File: config.mk
export PLATFORM = ihp-sg13g2
export DESIGN_NAME = tx_fifo_pull_flat
export DESIGN_NICKNAME = d
export VERILOG_FILES = /design/src/rtl/tx_fifo_pull_if.sv /design/src/rtl/tx_fifo_pull.sv /design/src/flat_wrapper.sv
export SDC_FILE = /design/constraint.sdc
export NUM_CORES = 1
export LEC_CHECK = 0
export CORE_MARGIN = 20
export CORE_UTILIZATION = 65
export CTS_CLUSTER_DIAMETER = 40
export CTS_CLUSTER_SIZE = 6
export DETAILED_ROUTE_END_ITERATION = 10
export DONT_BUFFER_PORTS = 1
export GPL_TIMING_DRIVEN = 0
export HOLD_SLACK_MARGIN = 0.12
export PLACE_DENSITY = 0.85
export SLEW_MARGIN = 15
export SYNTH_ARGS = -nofsm -noshare
export SYNTH_HDL_FRONTEND = slang
export SYNTH_SLANG_ARGS = --single-unit
File: constraint.sdc
create_clock -name clk -period 2.35 [get_ports clk]
set_input_delay 0.1175 -clock clk [delete_from_list [all_inputs] [get_ports clk]]
set_output_delay 0.1175 -clock clk [all_outputs]
set_load 0.05 [all_outputs]
File: src/rtl/tx_fifo_pull_if.sv
// rtl/tx_fifo_pull_if.sv - system-write / shifter-handoff bundle for the TX FIFO pull controller
interface tx_fifo_pull_if #(
  parameter int DEPTH = 4,
  parameter int WIDTH = 32
);
  localparam int LW = $clog2(DEPTH) + 1;

  logic             penable;
  logic [WIDTH-1:0] wr_data;
  logic             wr_en;
  logic             pull_req;
  logic             pull_block;
  logic             pull_ifempty;
  logic             autopull_en;
  logic [4:0]       pull_thresh;
  logic [6:0]       shift_count;
  logic [WIDTH-1:0] scratch_x;
  logic             flag_clr;
  logic [WIDTH-1:0] osr_data;
  logic             osr_set;
  logic             count_clr;
  logic             stall;
  logic             full;
  logic             empty;
  logic [LW-1:0]    level;
  logic             overflow;
  logic             stall_flag;

  modport master (
    output penable, wr_data, wr_en, pull_req, pull_block, pull_ifempty,
           autopull_en, pull_thresh, shift_count, scratch_x, flag_clr,
    input  osr_data, osr_set, count_clr, stall, full, empty, level,
           overflow, stall_flag
  );

  modport slave (
    input  penable, wr_data, wr_en, pull_req, pull_block, pull_ifempty,
           autopull_en, pull_thresh, shift_count, scratch_x, flag_clr,
    output osr_data, osr_set, count_clr, stall, full, empty, level,
           overflow, stall_flag
  );
endinterface

File: src/rtl/tx_fifo_pull.sv
// rtl/tx_fifo_pull.sv - 4-entry TX FIFO with PULL/autopull handoff into the output shift register
module tx_fifo_pull #(
  parameter int DEPTH = 4,
  parameter int WIDTH = 32
) (
  input logic           clk,
  input logic           reset,
  tx_fifo_pull_if.slave bus
);
  localparam int PW = $clog2(DEPTH);
  localparam int LW = PW + 1;

  logic [WIDTH-1:0] r_mem [DEPTH];
  logic [PW-1:0]    r_rd_ptr;
  logic [PW-1:0]    r_wr_ptr;
  logic [LW-1:0]    r_level;
  logic             r_overflow;
  logic             r_stall_flag;

  logic             w_empty;
  logic             w_full;
  logic [6:0]       w_thr;
  logic             w_at_thr;
  logic             w_pop;
  logic             w_set;
  logic             w_sel_x;
  logic             w_stall;
  logic             w_stall_evt;
  logic             w_wr_accept;
  logic             w_ovf_evt;

  assign w_empty  = (r_level == '0);
  assign w_full   = (r_level == LW'(DEPTH));
  assign w_thr    = (bus.pull_thresh == 5'd0) ? 7'd32 : {2'b00, bus.pull_thresh};
  assign w_at_thr = (bus.shift_count >= w_thr);

  // Autopull and explicit PULL are OR-ed into one pop so a coincident pair consumes one word.
  always_comb begin
    w_pop       = 1'b0;
    w_set       = 1'b0;
    w_sel_x     = 1'b0;
    w_stall     = 1'b0;
    w_stall_evt = 1'b0;
    if (!reset && bus.penable) begin
      if (bus.autopull_en && w_at_thr && !w_empty) begin
        w_pop = 1'b1;
        w_set = 1'b1;
      end
      if (bus.pull_req) begin
        if (bus.pull_ifempty && !w_at_thr) begin
          w_stall = 1'b0;
        end else if (bus.autopull_en && w_at_thr && w_empty) begin
          w_stall     = bus.pull_block;
          w_stall_evt = bus.pull_block;
        end else if (!w_empty) begin
          w_pop = 1'b1;
          w_set = 1'b1;
        end else if (bus.pull_block) begin
          w_stall     = 1'b1;
          w_stall_evt = 1'b1;
        end else begin
          w_sel_x = 1'b1;
          w_set   = 1'b1;
        end
      end
    end
  end

  // A pop frees the slot on the same edge, so a write into a full FIFO is still taken.
  assign w_wr_accept = bus.wr_en && (!w_full || w_pop);
  assign w_ovf_evt   = bus.wr_en && w_full && !w_pop;

  always_ff @(posedge clk) begin
    if (w_wr_accept) begin
      r_mem[r_wr_ptr] <= bus.wr_data;
    end
  end

  always_ff @(posedge clk) begin
    if (reset) begin
      r_rd_ptr     <= '0;
      r_wr_ptr     <= '0;
      r_level      <= '0;
      r_overflow   <= 1'b0;
      r_stall_flag <= 1'b0;
    end else begin
      if (w_wr_accept) begin
        r_wr_ptr <= r_wr_ptr + PW'(1);
      end
      if (w_pop) begin
        r_rd_ptr <= r_rd_ptr + PW'(1);
      end
      r_level <= r_level + LW'(w_wr_accept) - LW'(w_pop);
      if (w_ovf_evt) begin
        r_overflow <= 1'b1;
      end else if (bus.flag_clr) begin
        r_overflow <= 1'b0;
      end
      if (w_stall_evt) begin
        r_stall_flag <= 1'b1;
      end else if (bus.flag_clr) begin
        r_stall_flag <= 1'b0;
      end
    end
  end

  assign bus.osr_data   = w_sel_x ? bus.scratch_x : r_mem[r_rd_ptr];
  assign bus.osr_set    = w_set;
  assign bus.count_clr  = w_set;
  assign bus.stall      = w_stall;
  assign bus.full       = w_full;
  assign bus.empty      = w_empty;
  assign bus.level      = r_level;
  assign bus.overflow   = r_overflow;
  assign bus.stall_flag = r_stall_flag;
endmodule

File: src/flat_wrapper.sv
// flat-port wrapper written by rule: the top's interface ports become plain ports
module tx_fifo_pull_flat 
#(
  parameter int DEPTH = 4,
  parameter int WIDTH = 32
)
  (clk, reset, bus_penable, bus_wr_data, bus_wr_en, bus_pull_req, bus_pull_block, bus_pull_ifempty, bus_autopull_en, bus_pull_thresh, bus_shift_count, bus_scratch_x, bus_flag_clr, bus_osr_data, bus_osr_set, bus_count_clr, bus_stall, bus_full, bus_empty, bus_level, bus_overflow, bus_stall_flag);
  tx_fifo_pull_if #(.DEPTH(DEPTH), .WIDTH(WIDTH)) bus_i ();
  input logic clk;
  input logic reset;
  input wire logic [$bits(bus_i.penable)-1:0] bus_penable;
  input wire logic [$bits(bus_i.wr_data)-1:0] bus_wr_data;
  input wire logic [$bits(bus_i.wr_en)-1:0] bus_wr_en;
  input wire logic [$bits(bus_i.pull_req)-1:0] bus_pull_req;
  input wire logic [$bits(bus_i.pull_block)-1:0] bus_pull_block;
  input wire logic [$bits(bus_i.pull_ifempty)-1:0] bus_pull_ifempty;
  input wire logic [$bits(bus_i.autopull_en)-1:0] bus_autopull_en;
  input wire logic [$bits(bus_i.pull_thresh)-1:0] bus_pull_thresh;
  input wire logic [$bits(bus_i.shift_count)-1:0] bus_shift_count;
  input wire logic [$bits(bus_i.scratch_x)-1:0] bus_scratch_x;
  input wire logic [$bits(bus_i.flag_clr)-1:0] bus_flag_clr;
  output wire logic [$bits(bus_i.osr_data)-1:0] bus_osr_data;
  output wire logic [$bits(bus_i.osr_set)-1:0] bus_osr_set;
  output wire logic [$bits(bus_i.count_clr)-1:0] bus_count_clr;
  output wire logic [$bits(bus_i.stall)-1:0] bus_stall;
  output wire logic [$bits(bus_i.full)-1:0] bus_full;
  output wire logic [$bits(bus_i.empty)-1:0] bus_empty;
  output wire logic [$bits(bus_i.level)-1:0] bus_level;
  output wire logic [$bits(bus_i.overflow)-1:0] bus_overflow;
  output wire logic [$bits(bus_i.stall_flag)-1:0] bus_stall_flag;
  assign bus_i.penable = bus_penable;
  assign bus_i.wr_data = bus_wr_data;
  assign bus_i.wr_en = bus_wr_en;
  assign bus_i.pull_req = bus_pull_req;
  assign bus_i.pull_block = bus_pull_block;
  assign bus_i.pull_ifempty = bus_pull_ifempty;
  assign bus_i.autopull_en = bus_autopull_en;
  assign bus_i.pull_thresh = bus_pull_thresh;
  assign bus_i.shift_count = bus_shift_count;
  assign bus_i.scratch_x = bus_scratch_x;
  assign bus_i.flag_clr = bus_flag_clr;
  assign bus_osr_data = bus_i.osr_data;
  assign bus_osr_set = bus_i.osr_set;
  assign bus_count_clr = bus_i.count_clr;
  assign bus_stall = bus_i.stall;
  assign bus_full = bus_i.full;
  assign bus_empty = bus_i.empty;
  assign bus_level = bus_i.level;
  assign bus_overflow = bus_i.overflow;
  assign bus_stall_flag = bus_i.stall_flag;
  tx_fifo_pull #(.DEPTH(DEPTH), .WIDTH(WIDTH)) u_core (.clk(clk), .reset(reset), .bus(bus_i));
endmodule
==> metrics.csv, run 1 <==
metric;value;unit
Die ar.;31380;um^2
dpl ws;-193.5;ps
Worst Tran Pin Value;482.7;ps
H-tree Lvls;5;
synth warn;1;
routed vias;4338;
Hold Path Stages;7;
worst reg-to-reg setup slack;140;ps
fraction of layout instances using a drive strength above 1;15.16;%
DP Wirelength;16.83;mm
Slew Limit Fails;0;
hold_sp;bus_pull_req;
CTS tree;built;
Post-Syn Instances;455;
WHS Endpoint;u_core.bus.level[0]$_SDFF_PP0_;
RSZ-0062 raised after global routing;false;
CP max stage delay;280;ps
post-synthesis area per instance;26.87;um^2
Setup TNS Final;0;ps
Flop pwr share;60.1;%
router iterations before antenna repair;4;
Metal3 wire length;9.432;mm
CTS sink cnt;139;
PwrDens;495.8;nW/um^2
failing checks;max-fanout violations;
Max-Cap Viols;0;
final setup vio count;0;
clock slew at the register clock pins of the worst setup and hold paths;40;ps
static leakage;316.1;nW
die extent in y;177.2;um
Wirelength per Cell;31.74;um
Initial Util;67.56;%
maximum VDD drop;10310;uV
nature of the critical path endpoint;flop;
Max-Slew Margin vs Limit;80.75;%
Area Overhead vs Synth;23.49;%
Reg2Reg Launch Point;u_core.bus.level[0]$_SDFF_PP0_;
Int Pwr;5.935;mW
num rows;35;
Max FO, Critical Path;8;
max layer used;Metal4;
fin nets;795;
Worst Path Class, Setup;flop to flop;
final hold vios;0;
gr ovfl total;0;
Clock power frac;22.8;%
minimum clock period;2210;ps
Tcrit/Tclk final;94.04;%
max-fanout violation count;1;
total power;7.486;mW
input/output buffers;0;
FF-to-FF End;u_core.r_mem[2][6]$_DFFE_PP_;
crit path cell chain;buf_2 > nor2_1 > and2_1 > buf_1 > nand2_1 > o21ai_1 > a21o_1 > buf_4 > nor3_2 > buf_8 > buf_1 > mux2_1;
chip width;177.2;um
initial antenna violation count;0;
Gate power share;17.1;%
Initial DRC Count;207;
Core ar.;18100;um^2
routed vias/inst;6.033;
Clock Skew;11.80;ps
# diodes;0;
first-pass GRT wire length;34.83;mm
Slowest-stage cell, CP;nor3_2;
Worst setup SP type;flop;
Worst R2R Path Depth;12;
status;complete, but fails checks;
root buffer cell;buf_4;
Critical Path AT;2520;ps
Metal4 wire length;615;um
switching power;1.551;mW
Final WS setup;140.1;ps
Synth Flop Type;dfrbpq_1;
Yosys reg bits;139;
sequential area share after synthesis;55.69;%
later-pin clock latency in the skew report;430;ps
worst min path class;primary input to flop;
gpl congestion;0.5138;
# Taps;0;
post-route Metal2 wirelength;12.77;mm
Sw Ratio;20.72;%
CP dominant cell by count;buf_1;
clock buffer depth;3;
GRT Total Usage;9.976;%
largest net degree at the start of global routing;17;
DRC viols;0;
I/O pin cnt;127;
Routed WL;22.82;mm
Yosys cell types;32;
CTS buffer count;49;
vias in the first global route;4748;
fmax;0.4525;GHz
post-route ant nets;0;
required time worst endpoint;2660;ps
post-synthesis cell area;12230;um^2
==> flip-flops by register name (all words and copies together) (netlist names), named ones only <==
name and cells:
u_core.r_wr_ptr 2, u_core.bus.overflow 1, u_core.r_rd_ptr 2, u_core.r_mem 128
u_core.bus.level 3, u_core.bus.stall_flag 1
==> critical path, delay by kind of cell, from the launching register on <==
| kind | cells | cell delay (ps) |
|---|---|---|
| flops | 1 | 260 |
| buf+inv | 5 | 890 |
| simple gates | 4 | 530 |
| mux | 1 | 240 |
| compound gates | 2 | 190 |
==> metrics by stage <==
step	util, %	instances	instance area, um^2	hold WS, ps
2_1_floorplan	-	593	13230	246.6
3_3_place_gp	73.09	593	13230	248.6
3_5_place_dp	73.97	615	13390	248.7
4_1_cts	82.89	714	15000	145.7
5_1_grt	83.43	719	15100	166.6
6_report	83.43	719	15100	165.4
==> final cells by class <==
class	instances	area [um^2]
tie	139	1009
sequential	139	6815
clock buffer	49	856.4
fill	577	2999
timing repair buffer	67	894.5
buffer	31	419.1
multi-input combinational	273	4991
inverter	10	54.43
clock inverter	11	59.88
==> worst max-delay path by stage <==
stage	slack [ps]	end	startpoint	cells past startpoint
final	140	u_core.r_mem[2][6]$_DFFE_PP_	u_core.bus.level[0]$_SDFF_PP0_	12
after detailed placement	-190	bus_osr_data[26]	u_core.bus.level[0]$_SDFF_PP0_	7
after global routing	0.5	bus_osr_data[19]	u_core.bus.level[0]$_SDFF_PP0_	6
after floorplan	370	bus_osr_set	u_core.bus.level[0]$_SDFF_PP0_	8
after CTS	20	bus_osr_data[19]	u_core.bus.level[0]$_SDFF_PP0_	6
after global placement	-0.6	bus_osr_data[26]	u_core.bus.level[0]$_SDFF_PP0_	6
==> power groups by stage <==
| stage | clock network [mW] | registers (mW) | logic, mW |
|---|---|---|---|
| floorplan | 0 | 4.42 | 1.04 |
| global placement | 0 | 4.48 | 1.14 |
| detailed placement | 0 | 4.53 | 1.18 |
| CTS | 1.71 | 4.50 | 1.27 |
| global route | 1.83 | 4.55 | 1.36 |
| finish | 1.71 | 4.50 | 1.28 |
==> placed cells by master (no fill, tap or decap), types with 4 or more instances in the layout <==
master         instances
o21ai_1                9
buf_8                 27
tiehi                139
mux2_1               138
inv_1                 21
buf_2                  6
nand2_1                4
a21oi_1                9
nor2b_1                4
nor2_1                12
mux4_1                32
and2_1                 4
buf_1                 34
dfrbpq_1             136
nor3_2                 4
mux2_2                24
dlygate4sd3_1         39
buf_4                 41
nand2b_1               5
==> cells by family after synthesis <==
logic type             Yosys count  share of synthesized area, %
buffers and inverters           42                         3.873
XOR/XNOR                         3                        0.3561
AND/OR/NAND/NOR                 54                         4.259
AO/OA/AOI/OAI                   22                         1.751
flip-flops                     139                         55.69
other                            1                       0.05936
multiplexers                   194                         34.01
==> layer usage <==
layer | track usage [%] | up-vias
Metal1 | - | 2201
Metal2 | 26.80 | 2037
Metal4 | 0.2040 | 0
Metal3 | 14.42 | 100
Metal5 | 0 | -
==> timing repair <==
item / 4_1_cts / 5_1_grt
pin swaps: 2 / 5
setup buffers: 1 / 5
hold endpoints to repair: 139 / 0
gates resized for setup: 30 / 8
hold buffers: 39 / 0
endpoints found under the setup margin: 131 / 97
==> cell usage after synthesis (4+ instances only) <==
library cell	instances	area [um^2]
mux2_1	162	2939
dfrbpq_1	139	6809
mux4_1	32	1219
buf_1	13	94.35
nor2_1	12	87.09
inv_1	10	54.43
a21oi_1	9	81.65
buf_8	9	212.3
o21ai_1	9	81.65
buf_2	6	54.43
and2_1	5	45.36
nand2b_1	5	45.36
buf_4	4	58.06
nand2_1	4	29.03
nor2b_1	4	36.29
nor3_1	4	36.29
Power figures use the tool's default switching activity.
==> inputs of run 2 (changes only) <==
--- a/config.mk
+++ b/config.mk
@@ -13,7 +13,7 @@
 export DONT_BUFFER_PORTS = 1
 export GPL_TIMING_DRIVEN = 0
 export HOLD_SLACK_MARGIN = 0.12
-export PLACE_DENSITY = 0.85
+export PLACE_DENSITY_LB_ADDON = 0.08
 export SLEW_MARGIN = 15
 export SYNTH_ARGS = -nofsm -noshare
 export SYNTH_HDL_FRONTEND = slang
==> run 2 against run 1 <==
Against the previous run:
- the run still ends with max-fanout violations unresolved
- combinational power barely moved
- flip-flop and latch count did not move
- total power fell by 0.11%
- die area did not move
- non-clock buffer count fell by 4
==> metrics.csv, run 2 (synthesis gave the netlist of run 1 again) <==
metric;value;unit
status;complete, but fails checks;
failing checks;max-fanout violations;
CTS tree;built;
Wirelength per Cell;31.47;um
Die ar.;31380;um^2
root buffer cell;buf_4;
DP Wirelength;16.44;mm
static leakage;317.2;nW
Max FO, Critical Path;8;
gpl congestion;0.5241;
clock buffer depth;3;
Initial DRC Count;160;
Tcrit/Tclk final;94.18;%
routed vias/inst;5.903;
most flop-heavy register;u_core.r_mem;
most common cell after layout, fill and taps aside;tiehi;
post-layout util;83.03;%
H-tree Lvls;5;
I/O pin cnt;127;
Slowest-stage cell, CP;nor3_2;
minimum clock period;2213;ps
crit path cell chain;buf_2 > nor3_2 > and2_2 > buf_2 > buf_2 > mux2_2;
max-fanout violation count;1;
worst reg-to-reg setup slack;160;ps
Hold Path Stages;7;
final setup vio count;0;
hold_sp;bus_pull_req;
CP dominant cell by count;buf_2;
Area Overhead vs Synth;22.90;%
largest net degree at the start of global routing;17;
later-pin clock latency in the skew report;420;ps
WP buf/inv;3;
Final WS setup;136.7;ps
Initial Util;67.56;%
Worst Path Class, Setup;flop to output pin;
FF-to-FF End;u_core.r_mem[2][18]$_DFFE_PP_;
vias in the first global route;4745;
chip width;177.2;um
Critical Path AT;2100;ps
top cell family by delay on the critical path;simple AND/OR/NAND/NOR gates;
DRC viols;0;
Max-Cap Viols;0;
initial antenna violation count;0;
routed vias;4221;
number of fill cells;589;
Setup TNS Final;0;ps
fraction of layout instances using a drive strength above 1;14.97;%
Reg2Reg Launch Point;u_core.bus.level[0]$_SDFF_PP0_;
CTS buffer count;49;
Max-Slew Margin vs Limit;80.39;%
required time worst endpoint;2230;ps
gr ovfl total;0;
# Taps;0;
Worst Tran Pin Value;491.6;ps
first-pass GRT wire length;34.52;mm
maximum VDD drop;4261;uV
PwrDens;497.7;nW/um^2
GRT Total Usage;9.855;%
RSZ-0062 raised after global routing;false;
CP max stage delay;390;ps
nature of the critical path endpoint;output pin;
die extent in y;177.2;um
most frequent cells in the layout;tiehi, mux2_1, dfrbpq_1;
router iterations before antenna repair;4;
num rows;35;
Slew Limit Fails;0;
# diodes;0;
Clock Skew;9.023;ps
fmax;0.4518;GHz
Worst setup SP type;flop;
Worst R2R Path Depth;12;
Routed WL;22.50;mm
worst min path class;primary input to flop;
CTS sink cnt;139;
Core ar.;18100;um^2
dpl ws;-208.3;ps
post-route ant nets;0;
max FFs per register;128;
fin nets;791;
clock slew at the register clock pins of the worst setup and hold paths;40;ps
input/output buffers;0;
WHS Endpoint;u_core.r_rd_ptr[1]$_SDFFE_PP0P_;
final hold vios;0;
==> run 2: where the power goes <==
part           total [mW]  internal [mW]  switching (mW)
sequential           4.50           4.22           0.286
clock                1.71           1.02           0.685
combinational        1.27          0.689           0.579
==> run 2: through the flow <==
stage               power, mW  cells  area [um^2]  hold slack [ps]
global placement        5.627    593        13230            248.4
floorplan               5.460    593        13230            246.6
global route            7.740    715        15030            157.2
finish                  7.478    715        15030            161.5
detailed placement      5.702    615        13390            248.8
CTS                     7.475    715        15010            141.2
==> run 2: worst max path at each step <==
| stage | startpoint | end | slack [ps] | cells past startpoint |
|---|---|---|---|---|
| floorplan | u_core.bus.level[0]$_SDFF_PP0_ | bus_osr_set | 370 | 8 |
| global placement | u_core.bus.level[0]$_SDFF_PP0_ | bus_osr_data[14] | -8 | 6 |
| detailed placement | u_core.bus.level[0]$_SDFF_PP0_ | bus_osr_data[30] | -210 | 7 |
| CTS | u_core.bus.level[0]$_SDFF_PP0_ | bus_osr_set | 6 | 8 |
| global route | u_core.bus.level[0]$_SDFF_PP0_ | bus_osr_data[2] | 20 | 6 |
| finish | u_core.bus.level[0]$_SDFF_PP0_ | bus_osr_data[2] | 140 | 6 |
==> run 2: final cells by class <==
type | count | area [um^2] | area share [%]
inverter | 10 | 54.43 | 0.3622
timing repair buffer | 63 | 827.4 | 5.506
buffer | 31 | 413.7 | 2.753
clock inverter | 11 | 59.88 | 0.3985
tie | 139 | 1009 | 6.713
sequential | 139 | 6815 | 45.35
clock buffer | 49 | 856.4 | 5.699
multi-input combinational | 273 | 4991 | 33.22
==> run 2: routing by layer <==
metal | part of all wire (%) | vias up | GRT usage, % | wire [um]
Metal5 | 0 | - | 0 | 0
Metal4 | 2.4 | 0 | 0.4226 | 537
Metal3 | 41 | 68 | 14.38 | 9261
Metal2 | 56 | 1956 | 26.08 | 12700
Metal1 | - | 2197 | - | -
==> run 2: worst min-delay path: stages <==
cell and delay, ps:
o21ai_1 70, nor2_1 40, o21ai_1 40, buf_2 110
nor3_1 60, xnor2_1 70, nor2_1 40
==> run 2: what timing repair did <==
action,in CTS,in global routing
endpoints found under the setup margin,131,97
resized for setup,29,7
pin swaps,2,2
hold buffers,39,0
setup buffers,2,0
endpoints found under the hold margin,139,0
==> inputs of run 3 (changes only) <==
--- a/config.mk
+++ b/config.mk
@@ -5,6 +5,7 @@
 export SDC_FILE = /design/constraint.sdc
 export NUM_CORES = 1
 export LEC_CHECK = 0
+export ABC_AREA = 1
 export CORE_MARGIN = 20
 export CORE_UTILIZATION = 65
 export CTS_CLUSTER_DIAMETER = 40
@@ -14,6 +15,7 @@
 export GPL_TIMING_DRIVEN = 0
 export HOLD_SLACK_MARGIN = 0.12
 export PLACE_DENSITY_LB_ADDON = 0.08
+export SETUP_SLACK_MARGIN = 0.15
 export SLEW_MARGIN = 15
 export SYNTH_ARGS = -nofsm -noshare
 export SYNTH_HDL_FRONTEND = slang
==> run 3 against run 2 <==
Against the previous run:
- count of clock-buffer cells in the layout did not move
- die area increased by 2.7%
- clock skew is 1.5 ps higher
- total power grew 33%
- register-to-register slack improved by 130 ps
- largest power group unchanged
- the flow still finishes with violations (max-fanout violations)
- critical path depth stayed put
- worst setup slack improved by 130 ps
- flip-flop and latch count stayed put
- combinational power increased by 60%
- fmax rose by 6.0%
- global-route usage up 3.8 points
==> metrics.csv, run 3 <==
metric;value;unit
post-layout util;86.01;%
maximum VDD drop;30700;uV
PwrDens;609.9;nW/um^2
root buffer cell;buf_8;
most common cell after layout, fill and taps aside;nand2_1;
most frequent cells in the layout;nand2_1, tiehi, dfrbpq_1;
clock buffer depth;3;
max-fanout violation count;1;
CTS buffer count;49;
Max-Slew Margin vs Limit;77.29;%
status;complete, but fails checks;
design area;16290;um^2
Worst Path Class, Setup;flop to output pin;
clock slew at the register clock pins of the worst setup and hold paths;30;ps
Synth Flop Type;dfrbpq_1;
fraction of layout instances using a drive strength above 1;11.17;%
# Taps;0;
post-synthesis cell area;12660;um^2
DRC viols;0;
input/output buffers;0;
Yosys cell types;25;
# diodes;0;
required time worst endpoint;2230;ps
post-synthesis area per instance;16.35;um^2
nature of the critical path endpoint;output pin;
sequential area share after synthesis;53.80;%
GRT Total Usage;13.64;%
most flop-heavy register;u_core.r_mem;
dpl ws;-408.3;ps
Setup TNS Final;0;ps
Synth area leaders;dfrbpq_1, nand2_1, o21ai_1, a21oi_1, mux2_1;
Critical Path AT;1970;ps
Max-Cap Viols;0;
Slew Limit Fails;0;
failing checks;max-fanout violations;
vias in the first global route;6575;
CP max stage delay;420;ps
later-pin clock latency in the skew report;370;ps
worst min path class;primary input to flop;
num rows;36;
max layer used;Metal5;
post-synth top area cell;dfrbpq_1;
gr ovfl total;0;
count leader, synth;nand2_1;
Wirelength per Cell;30.35;um
Post-Syn Instances;774;
Initial Util;66.82;%
total power;9.936;mW
minimum clock period;2088;ps
top cell family by delay on the critical path;simple AND/OR/NAND/NOR gates;
Hold WS;138.8;ps
Core ar.;18940;um^2
CTS tree;built;
final setup vio count;0;
die extent in y;179.5;um
gpl congestion;0.5443;
RSZ-0062 raised after global routing;true;
Clock Skew;10.49;ps
Worst setup SP type;flop;
largest net degree at the start of global routing;17;
CTS sink cnt;139;
crit path cell chain;nor3_2 > nand2_2 > buf_4 > buf_8 > buf_1 > mux2_1;
Die ar.;32240;um^2
Initial DRC Count;497;
Yosys reg bits;139;
fmax;0.4789;GHz
fin nets;1141;
Metal3 wire length;13.00;mm
Worst Tran Pin Value;569.5;ps
Final WS setup;261.8;ps
synth warn;1;
DP Wirelength;23.20;mm
Metal4 wire length;2.717;mm
initial antenna violation count;0;
I/O pin cnt;127;
static leakage;311.9;nW
router iterations before antenna repair;5;
dpl cell area;14040;um^2
post-route ant nets;0;
Area Overhead vs Synth;28.71;%
Yosys top cell area share;53.80;%
Routed WL;32.32;mm
routed vias;6639;
WP buf/inv;3;
H-tree Lvls;5;
Max FO, Critical Path;8;
max FFs per register;128;
Tcrit/Tclk final;88.86;%
chip width;179.5;um
placed insts;964;
top post-synthesis cells by count;nand2_1, dfrbpq_1, o21ai_1, a21oi_1, inv_1;
post-route Metal2 wirelength;16.60;mm
final hold vios;0;
Post-Layout Cell Count;1065;
first-pass GRT wire length;48.36;mm
Slowest-stage cell, CP;nor3_2;
routed vias/inst;6.234;
## run 3: cell count changes after synthesis, sizes merged, moves of 4 or more
cell,before,now
nand3,3,8
a21oi,9,101
and2,5,0
o21ai,9,99
inv,10,55
nor2,13,42
mux2,162,32
mux4,32,0
nand2b,5,1
a22oi,1,33
buf,32,53
nand2,4,191
## run 3: routing by layer
layer	up-vias	GRT usage, %
Metal2	3099	36.18
Metal4	2	1.251
Metal3	397	19.25
Metal1	3141	-
Metal5	-	0
## run 3: area by class of cell
type	count	area, um^2
inverters	55	304.8
flip-flops and latches	139	6815
clock inverters	11	59.88
tie cells	139	1009
multi-input cells	526	4834
clock buffers	49	1504
plain buffers	53	716.7
repair buffers	93	1049
fillers	628	2651
## run 3: power by group
group	switching [mW]	internal, mW
sequential	0.397	4.61
combinational	1.35	0.674
clock	0.870	2.03
total	2.62	7.31
## run 3: worst reg2reg max path: cells and delay by family, from the launching register on
kind | cells | stage delay [ps]
compound gates | 2 | 170
buf+inv | 5 | 630
flops | 1 | 280
simple gates | 6 | 860
## run 3: worst paths after layout
path	depth (start not counted)	slack (ps)	to	startpoint
worst max register to register	13	290	u_core.r_mem[1][30]$_DFFE_PP_	u_core.bus.level[1]$_SDFF_PP0_
worst min-delay path	6	140	flop	bus_pull_req
worst min register to register	1	290	flop	u_core.r_rd_ptr[1]$_SDFFE_PP0P_
worst max-delay path	6	260	bus_osr_data[21]	u_core.bus.level[1]$_SDFF_PP0_
## run 3: cells by family after synthesis
logic type	after synthesis	share of synthesized area, %
flip-flops	139	53.80
AO/OA/AOI/OAI	233	17.64
XOR/XNOR	2	0.2294
buffers and inverters	108	8.071
multiplexers	32	4.588
AND/OR/NAND/NOR	259	15.61
other	1	0.05735
## run 3: repair_timing
action,4_1_cts,5_1_grt
setup buffers,2,0
setup endpoints to repair,161,82
hold buffers,39,0
pin swaps,2,1
resized for setup,6,6
endpoints found under the hold margin,137,0
gates cloned,0,0
